<file path="config.mk">
export PLATFORM = asap7
export DESIGN_NAME = frame_buf_rd_ctrl_flat
export DESIGN_NICKNAME = d
export VERILOG_FILES = /design/src/rtl/frame_buf_rd_ctrl_if.sv /design/src/rtl/frame_buf_rd_ctrl.sv /design/src/flat_wrapper.sv
export SDC_FILE = /design/constraint.sdc
export NUM_CORES = 1
export LEC_CHECK = 0
export BUFFER_PORTS_ARGS = -buffer_cell BUFx2_ASAP7_75t_R
export CAP_MARGIN = 5
export CORE_MARGIN = 1.2
export CORE_UTILIZATION = 30
export CORNER = WC
export CTS_CLUSTER_SIZE = 25
export DETAILED_ROUTE_END_ITERATION = 10
export HOLD_SLACK_MARGIN = 3.0
export SYNTH_ARGS = -nofsm -noshare
export SYNTH_HDL_FRONTEND = slang
export SYNTH_SLANG_ARGS = --single-unit
</file>
<file path="constraint.sdc">
# times in ps, capacitances in fF
create_clock -name clk -period 780 [get_ports clk]
set_clock_uncertainty 10 [all_clocks]
set_input_delay 39 -clock clk [delete_from_list [all_inputs] [get_ports clk]]
set_output_delay 39 -clock clk [all_outputs]
set_load 1 [all_outputs]
</file>
<file path="src/rtl/frame_buf_rd_ctrl_if.sv">
// Read-port and output-stream bundle for frame_buf_rd_ctrl.
// The master modport is the controller side; the slave modport is the memory/sink side.
interface frame_buf_rd_ctrl_if #(
    parameter int DATA_WIDTH = 32,
    parameter int ADDR_WIDTH = 3
);
    logic                  mem_rd_rdy;
    logic                  mem_rd_en_l;
    logic [ADDR_WIDTH-1:0] mem_rd_addr;
    logic [DATA_WIDTH-1:0] mem_rd_data;
    logic                  mem_rd_data_valid;
    logic [DATA_WIDTH-1:0] out_data;
    logic                  out_valid;
    logic                  out_ready;

    modport master (
        input  mem_rd_rdy, mem_rd_data, mem_rd_data_valid, out_ready,
        output mem_rd_en_l, mem_rd_addr, out_data, out_valid
    );

    modport slave (
        output mem_rd_rdy, mem_rd_data, mem_rd_data_valid, out_ready,
        input  mem_rd_en_l, mem_rd_addr, out_data, out_valid
    );
endinterface

</file>
<file path="src/rtl/frame_buf_rd_ctrl.sv">
// Frame buffer read controller: issues credit-limited reads behind the writer pointer and
// streams words from a small prefetch FIFO. Optional macro UNDERRUN_CNT_EN adds underrun_cnt.
module frame_buf_rd_ctrl #(
    parameter int DATA_WIDTH = 32,
    parameter int ADDR_WIDTH = 3,
    parameter int START_ADDR = 2,
    parameter int FIFO_DEPTH = 2
) (
    input  logic                  clk,
    input  logic                  reset,
    input  logic                  start,
    input  logic [ADDR_WIDTH:0]   wr_ptr,
    frame_buf_rd_ctrl_if.master   bus,
    output logic                  busy,
    output logic                  frame_done,
    output logic                  protocol_err
`ifdef UNDERRUN_CNT_EN
    ,
    output logic [15:0]           underrun_cnt
`endif
);

    localparam int IDX_W = $clog2(FIFO_DEPTH);
    localparam int CNT_W = $clog2(FIFO_DEPTH + 1);

    localparam logic [1:0] ST_IDLE  = 2'd0;
    localparam logic [1:0] ST_REQ   = 2'd1;
    localparam logic [1:0] ST_DRAIN = 2'd2;

    localparam logic [ADDR_WIDTH-1:0] LAST_ADDR = '1;
    localparam logic [ADDR_WIDTH:0]   START_PTR = {1'b0, ADDR_WIDTH'(START_ADDR)};

    logic [1:0]            state;
    logic [ADDR_WIDTH:0]   rd_ptr;
    logic [CNT_W-1:0]      fifo_count;
    logic [CNT_W-1:0]      outstanding;
    logic [IDX_W-1:0]      wr_idx;
    logic [IDX_W-1:0]      rd_idx;
    logic [DATA_WIDTH-1:0] fifo_mem [FIFO_DEPTH];

    logic avail;
    logic credit;
    logic issue;
    logic push;
    logic pop;
    logic out_valid_i;

    // Words in the FIFO plus reads in flight never exceed FIFO_DEPTH, so a return always fits.
    assign avail  = (rd_ptr != wr_ptr);
    assign credit = ({1'b0, fifo_count} + {1'b0, outstanding}) < (CNT_W + 1)'(FIFO_DEPTH);
    assign issue  = (state == ST_REQ) && avail && credit && bus.mem_rd_rdy;
    assign push   = bus.mem_rd_data_valid && (outstanding != '0);

    assign out_valid_i     = (fifo_count != '0);
    assign pop             = out_valid_i && bus.out_ready;
    assign bus.out_valid   = out_valid_i;
    assign bus.out_data    = out_valid_i ? fifo_mem[rd_idx] : '0;
    assign bus.mem_rd_en_l = !((state == ST_REQ) && avail && credit);
    assign bus.mem_rd_addr = rd_ptr[ADDR_WIDTH-1:0];

    // NOTE: all state below uses non-blocking assignment so every register samples the
    // pre-edge values; mixing in blocking writes would make results depend on block order.
    always_ff @(posedge clk or posedge reset) begin
        if (reset) begin
            state      <= ST_IDLE;
            rd_ptr     <= START_PTR;
            busy       <= 1'b0;
            frame_done <= 1'b0;
        end else begin
            frame_done <= 1'b0;
            if (issue) rd_ptr <= rd_ptr + 1'b1;
            case (state)
                ST_IDLE: begin
                    if (start) begin
                        rd_ptr <= START_PTR;
                        busy   <= 1'b1;
                        state  <= ST_REQ;
                    end
                end
                ST_REQ: begin
                    if (issue && (rd_ptr[ADDR_WIDTH-1:0] == LAST_ADDR)) state <= ST_DRAIN;
                end
                ST_DRAIN: begin
                    if ((outstanding == '0) && (fifo_count == '0)) begin
                        frame_done <= 1'b1;
                        busy       <= 1'b0;
                        state      <= ST_IDLE;
                    end
                end
                default: state <= ST_IDLE;
            endcase
        end
    end

    always_ff @(posedge clk or posedge reset) begin
        if (reset) begin
            outstanding  <= '0;
            fifo_count   <= '0;
            wr_idx       <= '0;
            rd_idx       <= '0;
            protocol_err <= 1'b0;
        end else begin
            case ({issue, push})
                2'b10:   outstanding <= outstanding + 1'b1;
                2'b01:   outstanding <= outstanding - 1'b1;
                default: ;
            endcase
            case ({push, pop})
                2'b10:   fifo_count <= fifo_count + 1'b1;
                2'b01:   fifo_count <= fifo_count - 1'b1;
                default: ;
            endcase
            if (push) wr_idx <= wr_idx + 1'b1;
            if (pop)  rd_idx <= rd_idx + 1'b1;
            if (bus.mem_rd_data_valid && (outstanding == '0)) protocol_err <= 1'b1;
        end
    end

    // NOTE: FIFO storage is deliberately not reset; the head word is masked by out_valid,
    // so stale entries left over from an aborted frame are never observable.
    always_ff @(posedge clk) begin
        if (push) fifo_mem[wr_idx] <= bus.mem_rd_data;
    end

`ifdef UNDERRUN_CNT_EN
    always_ff @(posedge clk or posedge reset) begin
        if (reset) begin
            underrun_cnt <= '0;
        end else if ((state == ST_IDLE) && start) begin
            underrun_cnt <= '0;
        end else if (busy && bus.out_ready && !out_valid_i && (underrun_cnt != 16'hFFFF)) begin
            underrun_cnt <= underrun_cnt + 1'b1;
        end
    end
`endif

endmodule

</file>
<file path="src/flat_wrapper.sv">
// flat-port wrapper written by rule: the top's interface ports become plain ports
module frame_buf_rd_ctrl_flat 
#(
    parameter int DATA_WIDTH = 32,
    parameter int ADDR_WIDTH = 3,
    parameter int START_ADDR = 2,
    parameter int FIFO_DEPTH = 2
)
  (clk, reset, start, wr_ptr, busy, frame_done, protocol_err, bus_mem_rd_rdy, bus_mem_rd_data, bus_mem_rd_data_valid, bus_out_ready, bus_mem_rd_en_l, bus_mem_rd_addr, bus_out_data, bus_out_valid);
  frame_buf_rd_ctrl_if #(.DATA_WIDTH(DATA_WIDTH), .ADDR_WIDTH(ADDR_WIDTH)) bus_i ();
  input  logic clk;
  input  logic reset;
  input  logic start;
  input  logic [ADDR_WIDTH:0] wr_ptr;
  output logic busy;
  output logic frame_done;
  output logic protocol_err;
  input wire logic [$bits(bus_i.mem_rd_rdy)-1:0] bus_mem_rd_rdy;
  input wire logic [$bits(bus_i.mem_rd_data)-1:0] bus_mem_rd_data;
  input wire logic [$bits(bus_i.mem_rd_data_valid)-1:0] bus_mem_rd_data_valid;
  input wire logic [$bits(bus_i.out_ready)-1:0] bus_out_ready;
  output wire logic [$bits(bus_i.mem_rd_en_l)-1:0] bus_mem_rd_en_l;
  output wire logic [$bits(bus_i.mem_rd_addr)-1:0] bus_mem_rd_addr;
  output wire logic [$bits(bus_i.out_data)-1:0] bus_out_data;
  output wire logic [$bits(bus_i.out_valid)-1:0] bus_out_valid;
  assign bus_i.mem_rd_rdy = bus_mem_rd_rdy;
  assign bus_i.mem_rd_data = bus_mem_rd_data;
  assign bus_i.mem_rd_data_valid = bus_mem_rd_data_valid;
  assign bus_i.out_ready = bus_out_ready;
  assign bus_mem_rd_en_l = bus_i.mem_rd_en_l;
  assign bus_mem_rd_addr = bus_i.mem_rd_addr;
  assign bus_out_data = bus_i.out_data;
  assign bus_out_valid = bus_i.out_valid;
  frame_buf_rd_ctrl #(.DATA_WIDTH(DATA_WIDTH), .ADDR_WIDTH(ADDR_WIDTH), .START_ADDR(START_ADDR), .FIFO_DEPTH(FIFO_DEPTH)) u_core (.clk(clk), .reset(reset), .start(start), .wr_ptr(wr_ptr), .bus(bus_i), .busy(busy), .frame_done(frame_done), .protocol_err(protocol_err));
endmodule
</file>
==> results of run 1 <==
-- metal layers --
metal	routed length, um	global-route usage (%)	part of all wire [%]	up-vias
M7	0	0	0	-
M5	49	2.15	4.5	0
M2	477	11.4	44	2077
M3	489	9.74	45	155
M6	0	0	0	0
M1	-	-	-	1625
M4	69	1.98	6.4	56
-- worst max-delay path, cell delays in order, from the launching register on --
cell,delay [ps]
DFFASRHQNx1,135
NAND2x1,109
BUFx2,101
OA211x2,60
BUFx2,31
-- placed cells by master, fill, tap and decap left out, types with 5 or more instances in the layout --
cell,count
AO21x1,54
AO21x2,11
BUFx2,152
BUFx4,9
DFFASRHQNx1,15
DFFHQNx1,64
INVx1,50
NAND2x1,37
NOR2x1,66
OA211x2,34
OAI21x1,5
OR4x1,5
TIEHIx1,15
XNOR2x2,6
-- flip-flops by register name, indices dropped and copies added, names as in the netlist --
register and count:
u_core.outstanding 2, u_core.protocol_err 1, u_core.busy 1, u_core.rd_idx 1
u_core.fifo_count 2, u_core.fifo_mem 64, u_core.wr_idx 1, u_core.frame_done 1
u_core.state 2, u_core.rd_ptr 4
-- worst min-delay path by stage --
stage,to,slack [ps],start,depth (start not counted)
final,u_core.protocol_err,4,reset,3
after global routing,u_core.rd_ptr[0],5,reset,3
after CTS,u_core.rd_idx,4,reset,3
after detailed placement,u_core.fifo_mem[0][15],70,bus_mem_rd_data[15],2
after global placement,u_core.fifo_mem[0][2],70,bus_mem_rd_data[2],2
after floorplan,u_core.protocol_err,37,bus_mem_rd_data_valid,2
-- kinds of logic after synthesis --
logic type,Yosys count,synth area share (%)
and+or+nand+nor,130,20.8
buffers and inverters,113,14.2
AOI/OAI and AO/OA,110,19.2
DFF,79,41.8
xor gates and xnor gates,14,3.95
other,1,0.0751
-- through the flow --
stage | instances | total power [mW] | hold slack, ps | util [%]
CTS | 672 | 0.572 | 4.35 | 36.2
finish | 672 | 0.565 | 4.28 | 36.2
global placement | 586 | 0.498 | 69.6 | 32.6
detailed placement | 586 | 0.501 | 70.0 | 32.6
global route | 672 | 0.593 | 5.41 | 36.2
floorplan | 461 | 0.484 | 37.0 | -
-- cell type report --
| type | instances | share of cell area (%) |
|---|---|---|
| Multi-Input combinational cell | 254 | 36.9 |
| Clock inverter | 5 | 0.652 |
| Tie cell | 15 | 0.947 |
| Timing Repair Buffer | 156 | 16.8 |
| Clock buffer | 11 | 2.13 |
| Sequential cell | 79 | 35.2 |
| Tap cell | 102 | 4.29 |
| Inverter | 50 | 3.16 |
-- report_power, final --
part / switching, mW / internal [mW] / total (mW)
combinational: 0.118 / 0.158 / 0.277
sequential: 0.0434 / 0.177 / 0.221
clock: 0.0358 / 0.0310 / 0.0668
==> flow_metrics.env, run 1 <==
export IMPL_synth_area_leader_cell="DFFHQNx1"
export IMPL_dr_total_vias=3913
export IMPL_async_flop_share_pct=19.0
export IMPL_hold_path_class="primary input to async pin"
export IMPL_path_max_fanout=20
export IMPL_slew_headroom_pct=29.9
export IMPL_startpoint="u_core.fifo_count[1]"
export IMPL_critPathCaptureType="primary output"
export IMPL_fin_ws_ps=190
export IMPL_coreArea_um2=191
export IMPL_status="completed"
export IMPL_yosysTopAreaCellShare_pct=32.0
export IMPL_grt_max_degree=53
export IMPL_syn_avg_cell_area_um2=0.130
export IMPL_cts_setup_buffers=0
export IMPL_final_antenna_net_count=0
export IMPL_start_util_pct=30.5
export IMPL_rsz0062_at_grt="false"
export IMPL_final_nets=607
export IMPL_worst_ep_required_time_ps=731
export IMPL_worstMarginPinSlew_ps=224
export IMPL_io_pins=82
export IMPL_leakage_nw=727
export IMPL_yosys_top_cells_count="NOR2x1 (66), DFFHQNx1 (64), AO21x1 (54)"
export IMPL_start_kind="flop"
export IMPL_timing_fmax_mhz=1700
export IMPL_synth_cell_area_um2=58.2
export IMPL_ctsResizeCount=0
export IMPL_multiInputGateArea_um2=25.6
export IMPL_critPathKind="flop to primary output"
export IMPL_die_width_um=16.3
export IMPL_seq_area_frac_synth_pct=41.8
export IMPL_grt_pass1_vias=3880
export IMPL_grt_pass1_wl_um=1780
export IMPL_vdd_drop_max_mv=1.64
export IMPL_setup_tns_ps=0
export IMPL_powerDensity_mw_per_mm2=8150
export IMPL_via_per_inst=5.82
export IMPL_first_pass_iters=3
export IMPL_wl_um=1090
export IMPL_synth_seq_cells=79
export IMPL_synth_cell_types=32
export IMPL_cts_hold_buf=70
export IMPL_syn_instance_count=447
export IMPL_port_buffers=81
export IMPL_ys_flop_type="DFFHQNx1"
export IMPL_cts_sinks=79
export IMPL_ff2ff_path_depth=5
export IMPL_arrival_ps=541
export IMPL_cts_tree="done"
export IMPL_wl_per_cell_um=1.61
export IMPL_rows=51
export IMPL_die_h_um=16.3
export IMPL_clock_latency_ps=94
export IMPL_area_delta_synth_final_pct=18.9
export IMPL_synth_area_top_cells="DFFHQNx1 (32%), NOR2x1 (9.9%), DFFASRHQNx1 (9.8%)"
export IMPL_r2r_start="u_core.outstanding[0]"
export IMPL_slew_violations=0
export IMPL_gp_congestion=0.505
export IMPL_design_area_um2=69.3
export IMPL_htree_levels=3
export IMPL_final_layout_size_suffix_gt1_share_pct=42.5
export IMPL_drt_initial_drc_count=89
export IMPL_min_period_ps=590
export IMPL_timing_final_crit_share_pct=75.6
export IMPL_cp_endpoint="bus_out_data[9]"
export IMPL_grt_use_total_pct=5.16
export IMPL_cts_root_buf="BUFx4"
export IMPL_max_clock_path_buffers=2
export IMPL_remaining_drc_errors=0
export IMPL_clkTransAtPathRegs_ps=40
export IMPL_pre_cts_ws_ps=265
export IMPL_seq_area_um2=24.3
export IMPL_die_area_um2=267
export IMPL_final_setup_viol_count=0
export IMPL_synth_most_common_cell="NOR2x1"
export IMPL_synth_warnings=1
export IMPL_finalHoldViolCount=0
export IMPL_grt_ovfl_total=0
export IMPL_r2r_end="u_core.fifo_mem[0][19]"
export IMPL_rrSetupSlack_ps=262
export IMPL_maxCapViolCount=0
export IMPL_place_area_um2=62.2
export IMPL_hpwlAfterDp_um=755
export IMPL_cts_buffers=9
export IMPL_antenna_cells=0
export IMPL_fillers=947
No activity file was read; power rests on OpenSTA's default activity.
==> run 2: changes to the inputs <==
- clock period: 780 -> 600 ps (I/O delays scaled with it)
==> run 2 against run 1 <==
Compared with the run above: worst hold slack better by 5.7 ps; power is 31% higher; global-route usage hardly changed; register-to-register slack worse by 150 ps; die area stayed put; design area is 1.7% higher; sequential power is 28% higher; combinational power is 33% higher; setup slack worse by 120 ps; cell count is 2.4% higher; non-clock buffer count is 16 higher; clock power is 37% higher; critical path type unchanged; largest power group unchanged.
==> flow_metrics.env, run 2 (same netlist as run 1, synthesis figures left out) <==
export IMPL_critPathCaptureType="primary output"
export IMPL_rrSetupSlack_ps=113
export IMPL_remaining_drc_errors=0
export IMPL_cts_tree="done"
export IMPL_final_common_cell="BUFx2"
export IMPL_reg_largest_list="u_core.fifo_mem (64), u_core.rd_ptr (4)"
export IMPL_grt_use_total_pct=5.11
export IMPL_slew_headroom_pct=28.0
export IMPL_port_buffers=81
export IMPL_cts_sinks=79
export IMPL_final_cell_mix="BUFx2 (168), NOR2x1 (66), DFFHQNx1 (64)"
export IMPL_final_antenna_net_count=0
export IMPL_wl_per_cell_um=1.59
export IMPL_final_util_pct=36.9
export IMPL_grt_ovfl_total=0
export IMPL_dr_total_vias=3955
export IMPL_max_clock_path_buffers=2
export IMPL_via_per_inst=5.75
export IMPL_rows=51
export IMPL_min_to="u_core.fifo_mem[0][1]"
export IMPL_drt_initial_drc_count=82
export IMPL_timing_final_crit_share_pct=88.7
export IMPL_area_delta_synth_final_pct=21.0
export IMPL_worstMarginPinSlew_ps=231
export IMPL_gp_congestion=0.489
export IMPL_die_area_um2=267
export IMPL_arrival_ps=492
export IMPL_largest_reg_flops=64
export IMPL_r2r_end="u_core.fifo_mem[0][2]"
export IMPL_start_util_pct=30.5
export IMPL_min_period_ps=532
export IMPL_coreArea_um2=191
export IMPL_antenna_cells=0
export IMPL_pre_cts_ws_ps=136
export IMPL_worst_ep_required_time_ps=560
export IMPL_grt_pass1_vias=3839
export IMPL_top_register="u_core.fifo_mem"
export IMPL_slew_violations=0
export IMPL_powerDensity_mw_per_mm2=10500
export IMPL_final_layout_size_suffix_gt1_share_pct=44.0
export IMPL_setup_tns_ps=0
export IMPL_ff2ff_path_depth=6
export IMPL_timing_fmax_mhz=1880
export IMPL_path_max_fanout=25
export IMPL_fin_ws_ps=67.8
export IMPL_final_setup_viol_count=0
export IMPL_first_pass_iters=3
export IMPL_clock_latency_ps=93
export IMPL_critPathKind="flop to primary output"
export IMPL_final_nets=623
export IMPL_leakage_nw=740
export IMPL_die_width_um=16.3
export IMPL_multiInputGateArea_um2=25.6
export IMPL_maxCapViolCount=0
export IMPL_htree_levels=3
export IMPL_cts_buffers=9
export IMPL_rsz0062_at_grt="false"
export IMPL_hold_depth=4
export IMPL_start_kind="flop"
export IMPL_clkTransAtPathRegs_ps=38
export IMPL_status="completed"
export IMPL_hpwlAfterDp_um=748
export IMPL_finalHoldViolCount=0
export IMPL_cts_root_buf="BUFx4"
export IMPL_min_delay_start="bus_mem_rd_data[1]"
export IMPL_grt_pass1_wl_um=1760
export IMPL_grt_max_degree=66
export IMPL_hold_path_class="primary input to flop"
export IMPL_vdd_drop_max_mv=1.94
export IMPL_fillers=946
export IMPL_wl_um=1090
export IMPL_worst_hold_slack_ps=9.93
export IMPL_seq_area_um2=24.3
export IMPL_die_h_um=16.3
export IMPL_r2r_start="u_core.outstanding[0]"
export IMPL_io_pins=82
## run 2: cell types whose count changed in the layout (fill, tap and decap cells not counted), sizes merged
| cell | before | now |
|---|---|---|
| BUF | 167 | 185 |
| INV | 55 | 53 |
## run 2: worst max-delay path by stage
stage	slack [ps]	cells after the start	endpoint	startpoint
floorplan	229	5	u_core.rd_ptr[3]	u_core.rd_ptr[1]
global placement	151	5	u_core.fifo_mem[1][2]	u_core.outstanding[0]
detailed placement	136	5	u_core.fifo_mem[0][19]	u_core.outstanding[0]
CTS	56	4	bus_out_data[9]	u_core.fifo_count[1]
global route	34	4	bus_out_data[9]	u_core.fifo_count[1]
finish	68	4	bus_out_data[19]	u_core.fifo_count[1]
## run 2: what timing repair did
item | 4_1_cts | 5_1_grt
setup buffers | 0 | 0
hold buffers | 72 | 13
resized for setup | 0 | 0
endpoints found under the hold margin | 90 | 18
## run 2: power by group
group,total [mW],leakage (nW),switching (mW),internal [mW]
logic,0.368,472,0.160,0.207
registers,0.282,230,0.0518,0.230
clock network,0.0913,38.3,0.0422,0.0490
## run 2: final cells by class
cell class / instances / share of cell area, %
Clock buffer: 13 / 2.67
Sequential cell: 79 / 34.6
Inverter: 50 / 3.10
Tap cell: 102 / 4.22
Tie cell: 15 / 0.931
Timing Repair Buffer: 172 / 17.9
Multi-Input combinational cell: 254 / 36.3
Clock inverter: 3 / 0.310
## run 2: stage by stage
stage	instances	total power [mW]	instance area (um^2)
after global placement	587	0.646	62.2
after global routing	688	0.777	70.5
final	688	0.741	70.5
after floorplan	461	0.629	58.9
after detailed placement	587	0.652	62.2
after CTS	675	0.749	69.5
## run 2: critical path, stage by stage (launching register included)
cell and delay, ps:
DFFASRHQNx1 133, NAND2x1 87, BUFx3 83, OA211x2 55, BUFx2 32
## run 2: metal layers
layer | vias to the layer above | global-route usage, % | wire [um]
M6 | 0 | 0 | 0
M5 | 0 | 2.09 | 52
M1 | 1658 | - | -
M3 | 179 | 9.86 | 506
M4 | 59 | 1.99 | 79
M2 | 2059 | 11.0 | 452
M7 | - | 0 | 0
==> run 3: changes to the inputs <==
- ABC_AREA: not set -> 1
==> run 3 against run 2 <==
Compared with the run above: maximum frequency up 4.6%; synthesized cell count up 1.6%; largest cell class unchanged; combinational power up 5%; cell count down 0.44%; clock-buffer cell count unchanged; via count down 1.9%; clock power down 25%; area after synthesis up 1.2%.
==> flow_metrics.env, run 3 <==
export IMPL_r2r_start="u_core.outstanding[0]"
export IMPL_vdd_drop_max_mv=2.23
export IMPL_synth_warnings=1
export IMPL_largest_reg_flops=64
export IMPL_grt_max_degree=42
export IMPL_fillers=958
export IMPL_timing_final_crit_share_pct=84.8
export IMPL_htree_levels=3
export IMPL_final_util_pct=36.7
export IMPL_grt_ovfl_total=0
export IMPL_start_kind="flop"
export IMPL_grt_pass1_wl_um=1730
export IMPL_area_delta_synth_final_pct=19.5
export IMPL_syn_avg_cell_area_um2=0.130
export IMPL_design_area_um2=70.5
export IMPL_cts_tree="done"
export IMPL_grt_pass1_vias=3913
export IMPL_slew_headroom_pct=35.2
export IMPL_final_common_cell="BUFx2"
export IMPL_fin_ws_ps=91.1
export IMPL_die_area_um2=270
export IMPL_synth_cell_types=27
export IMPL_leakage_nw=738
export IMPL_cts_root_buf="BUFx4"
export IMPL_critPathKind="flop to primary output"
export IMPL_min_period_ps=509
export IMPL_path_max_fanout=33
export IMPL_rows=51
export IMPL_timing_fmax_mhz=1970
export IMPL_worst_ep_required_time_ps=560
export IMPL_max_clock_path_buffers=2
export IMPL_synth_seq_cells=79
export IMPL_reg_largest_list="u_core.fifo_mem (64), u_core.rd_ptr (4)"
export IMPL_status="completed"
export IMPL_ctsResizeCount=0
export IMPL_final_cells=685
export IMPL_synth_area_leader_cell="DFFHQNx1"
export IMPL_drt_initial_drc_count=79
export IMPL_powerDensity_mw_per_mm2=10400
export IMPL_final_cell_mix="BUFx2 (157), NOR2x1 (75), DFFHQNx1 (64)"
export IMPL_final_nets=622
export IMPL_hpwlAfterDp_um=771
export IMPL_startpoint="u_core.fifo_count[1]"
export IMPL_cts_setup_buffers=0
export IMPL_wl_um=1050
export IMPL_final_antenna_net_count=0
export IMPL_synth_cell_area_um2=59.0
export IMPL_synth_area_top_cells="DFFHQNx1 (32%), NOR2x1 (11%), AO21x2 (9.7%)"
export IMPL_min_delay_start="bus_mem_rd_data[1]"
export IMPL_port_buffers=81
export IMPL_syn_instance_count=454
export IMPL_dp_cells=599
export IMPL_final_setup_viol_count=0
export IMPL_first_pass_iters=2
export IMPL_gp_congestion=0.514
export IMPL_top_register="u_core.fifo_mem"
export IMPL_clock_latency_ps=92
export IMPL_arrival_ps=469
export IMPL_dr_total_vias=3880
export IMPL_final_layout_size_suffix_gt1_share_pct=49.6
export IMPL_wl_per_cell_um=1.54
export IMPL_pre_cts_ws_ps=111
export IMPL_cts_sinks=79
export IMPL_grt_use_total_pct=4.99
export IMPL_cts_buffers=9
export IMPL_antenna_cells=0
export IMPL_clkTransAtPathRegs_ps=34
export IMPL_via_per_inst=5.66
export IMPL_hold_path_class="primary input to flop"
export IMPL_yosys_top_cells_count="NOR2x1 (75), DFFHQNx1 (64), AO21x2 (56)"
export IMPL_start_util_pct=30.7
export IMPL_worst_hold_slack_ps=10.7
export IMPL_coreArea_um2=192
export IMPL_finalHoldViolCount=0
export IMPL_die_h_um=16.4
export IMPL_worstMarginPinSlew_ps=207
export IMPL_yosysTopAreaCellShare_pct=31.7
export IMPL_remaining_drc_errors=0
export IMPL_slew_violations=0
export IMPL_io_pins=82
export IMPL_synth_most_common_cell="NOR2x1"
export IMPL_critPathCaptureType="primary output"
export IMPL_async_flop_share_pct=19.0
export IMPL_setup_tns_ps=0
export IMPL_cts_hold_buf=71
export IMPL_die_width_um=16.4
export IMPL_seq_area_frac_synth_pct=41.3
export IMPL_p_total_mw=0.731
export IMPL_maxCapViolCount=0
export IMPL_rsz0062_at_grt="false"
export IMPL_ys_flop_type="DFFHQNx1"
export IMPL_place_area_um2=63.8
run 3: worst max-delay path: stages (launching register included):
cell and delay (ps):
DFFASRHQNx1 125, NAND2x1 44, BUFx2 100, OA211x2 69, BUFx2 31
run 3: path summary, 6_finish.rpt:
| kind | cells past startpoint | endpoint | slack [ps] |
|---|---|---|---|
| max | 4 | bus_out_data[2] | 91 |
| min | 4 | u_core.fifo_mem[0][1] | 11 |
| max reg2reg | 7 | u_core.fifo_mem[0][21] | 106 |
| min reg2reg | 1 | u_core.busy | 74 |
| max in group asynchronous | 4 | u_core.rd_ptr[1] | 458 |
| min in group asynchronous | 4 | u_core.busy | 26 |
run 3: report_power, final:
group          total [mW]  switching [mW]  internal, mW
sequential          0.278          0.0495         0.229
combinational       0.385           0.166         0.218
clock              0.0685          0.0385        0.0299
total               0.731           0.254         0.476
run 3: logic make-up after synthesis:
group / after synthesis / synth area share, %
AO/OA/AOI/OAI: 114 / 20.5
XOR/XNOR: 14 / 3.81
buffers and inverters: 109 / 12.9
flip-flops: 79 / 41.3
other: 1 / 0.0742
AND/OR/NAND/NOR: 137 / 21.4
run 3: metal layers:
| metal | GRT usage, % | part of all wire [%] | wire length (um) |
|---|---|---|---|
| M3 | 9.80 | 47 | 498 |
| M5 | 1.81 | 4.2 | 44 |
| M4 | 2.57 | 9.1 | 96 |
| M2 | 10.3 | 39 | 413 |
| M7 | 0 | 0 | 0 |
| M6 | 0 | 0 | 0 |
run 3: area by class of cell:
type	count	area, um^2	area share [%]
Clock buffer	13	1.33	1.88
Clock inverter	1	0.0729	0.103
Inverter	49	2.20	3.12
Multi-Input combinational cell	265	27.0	38.3
Sequential cell	79	24.3	34.5
Tap cell	102	2.97	4.22
Tie cell	15	0.656	0.931
Timing Repair Buffer	161	11.9	16.9
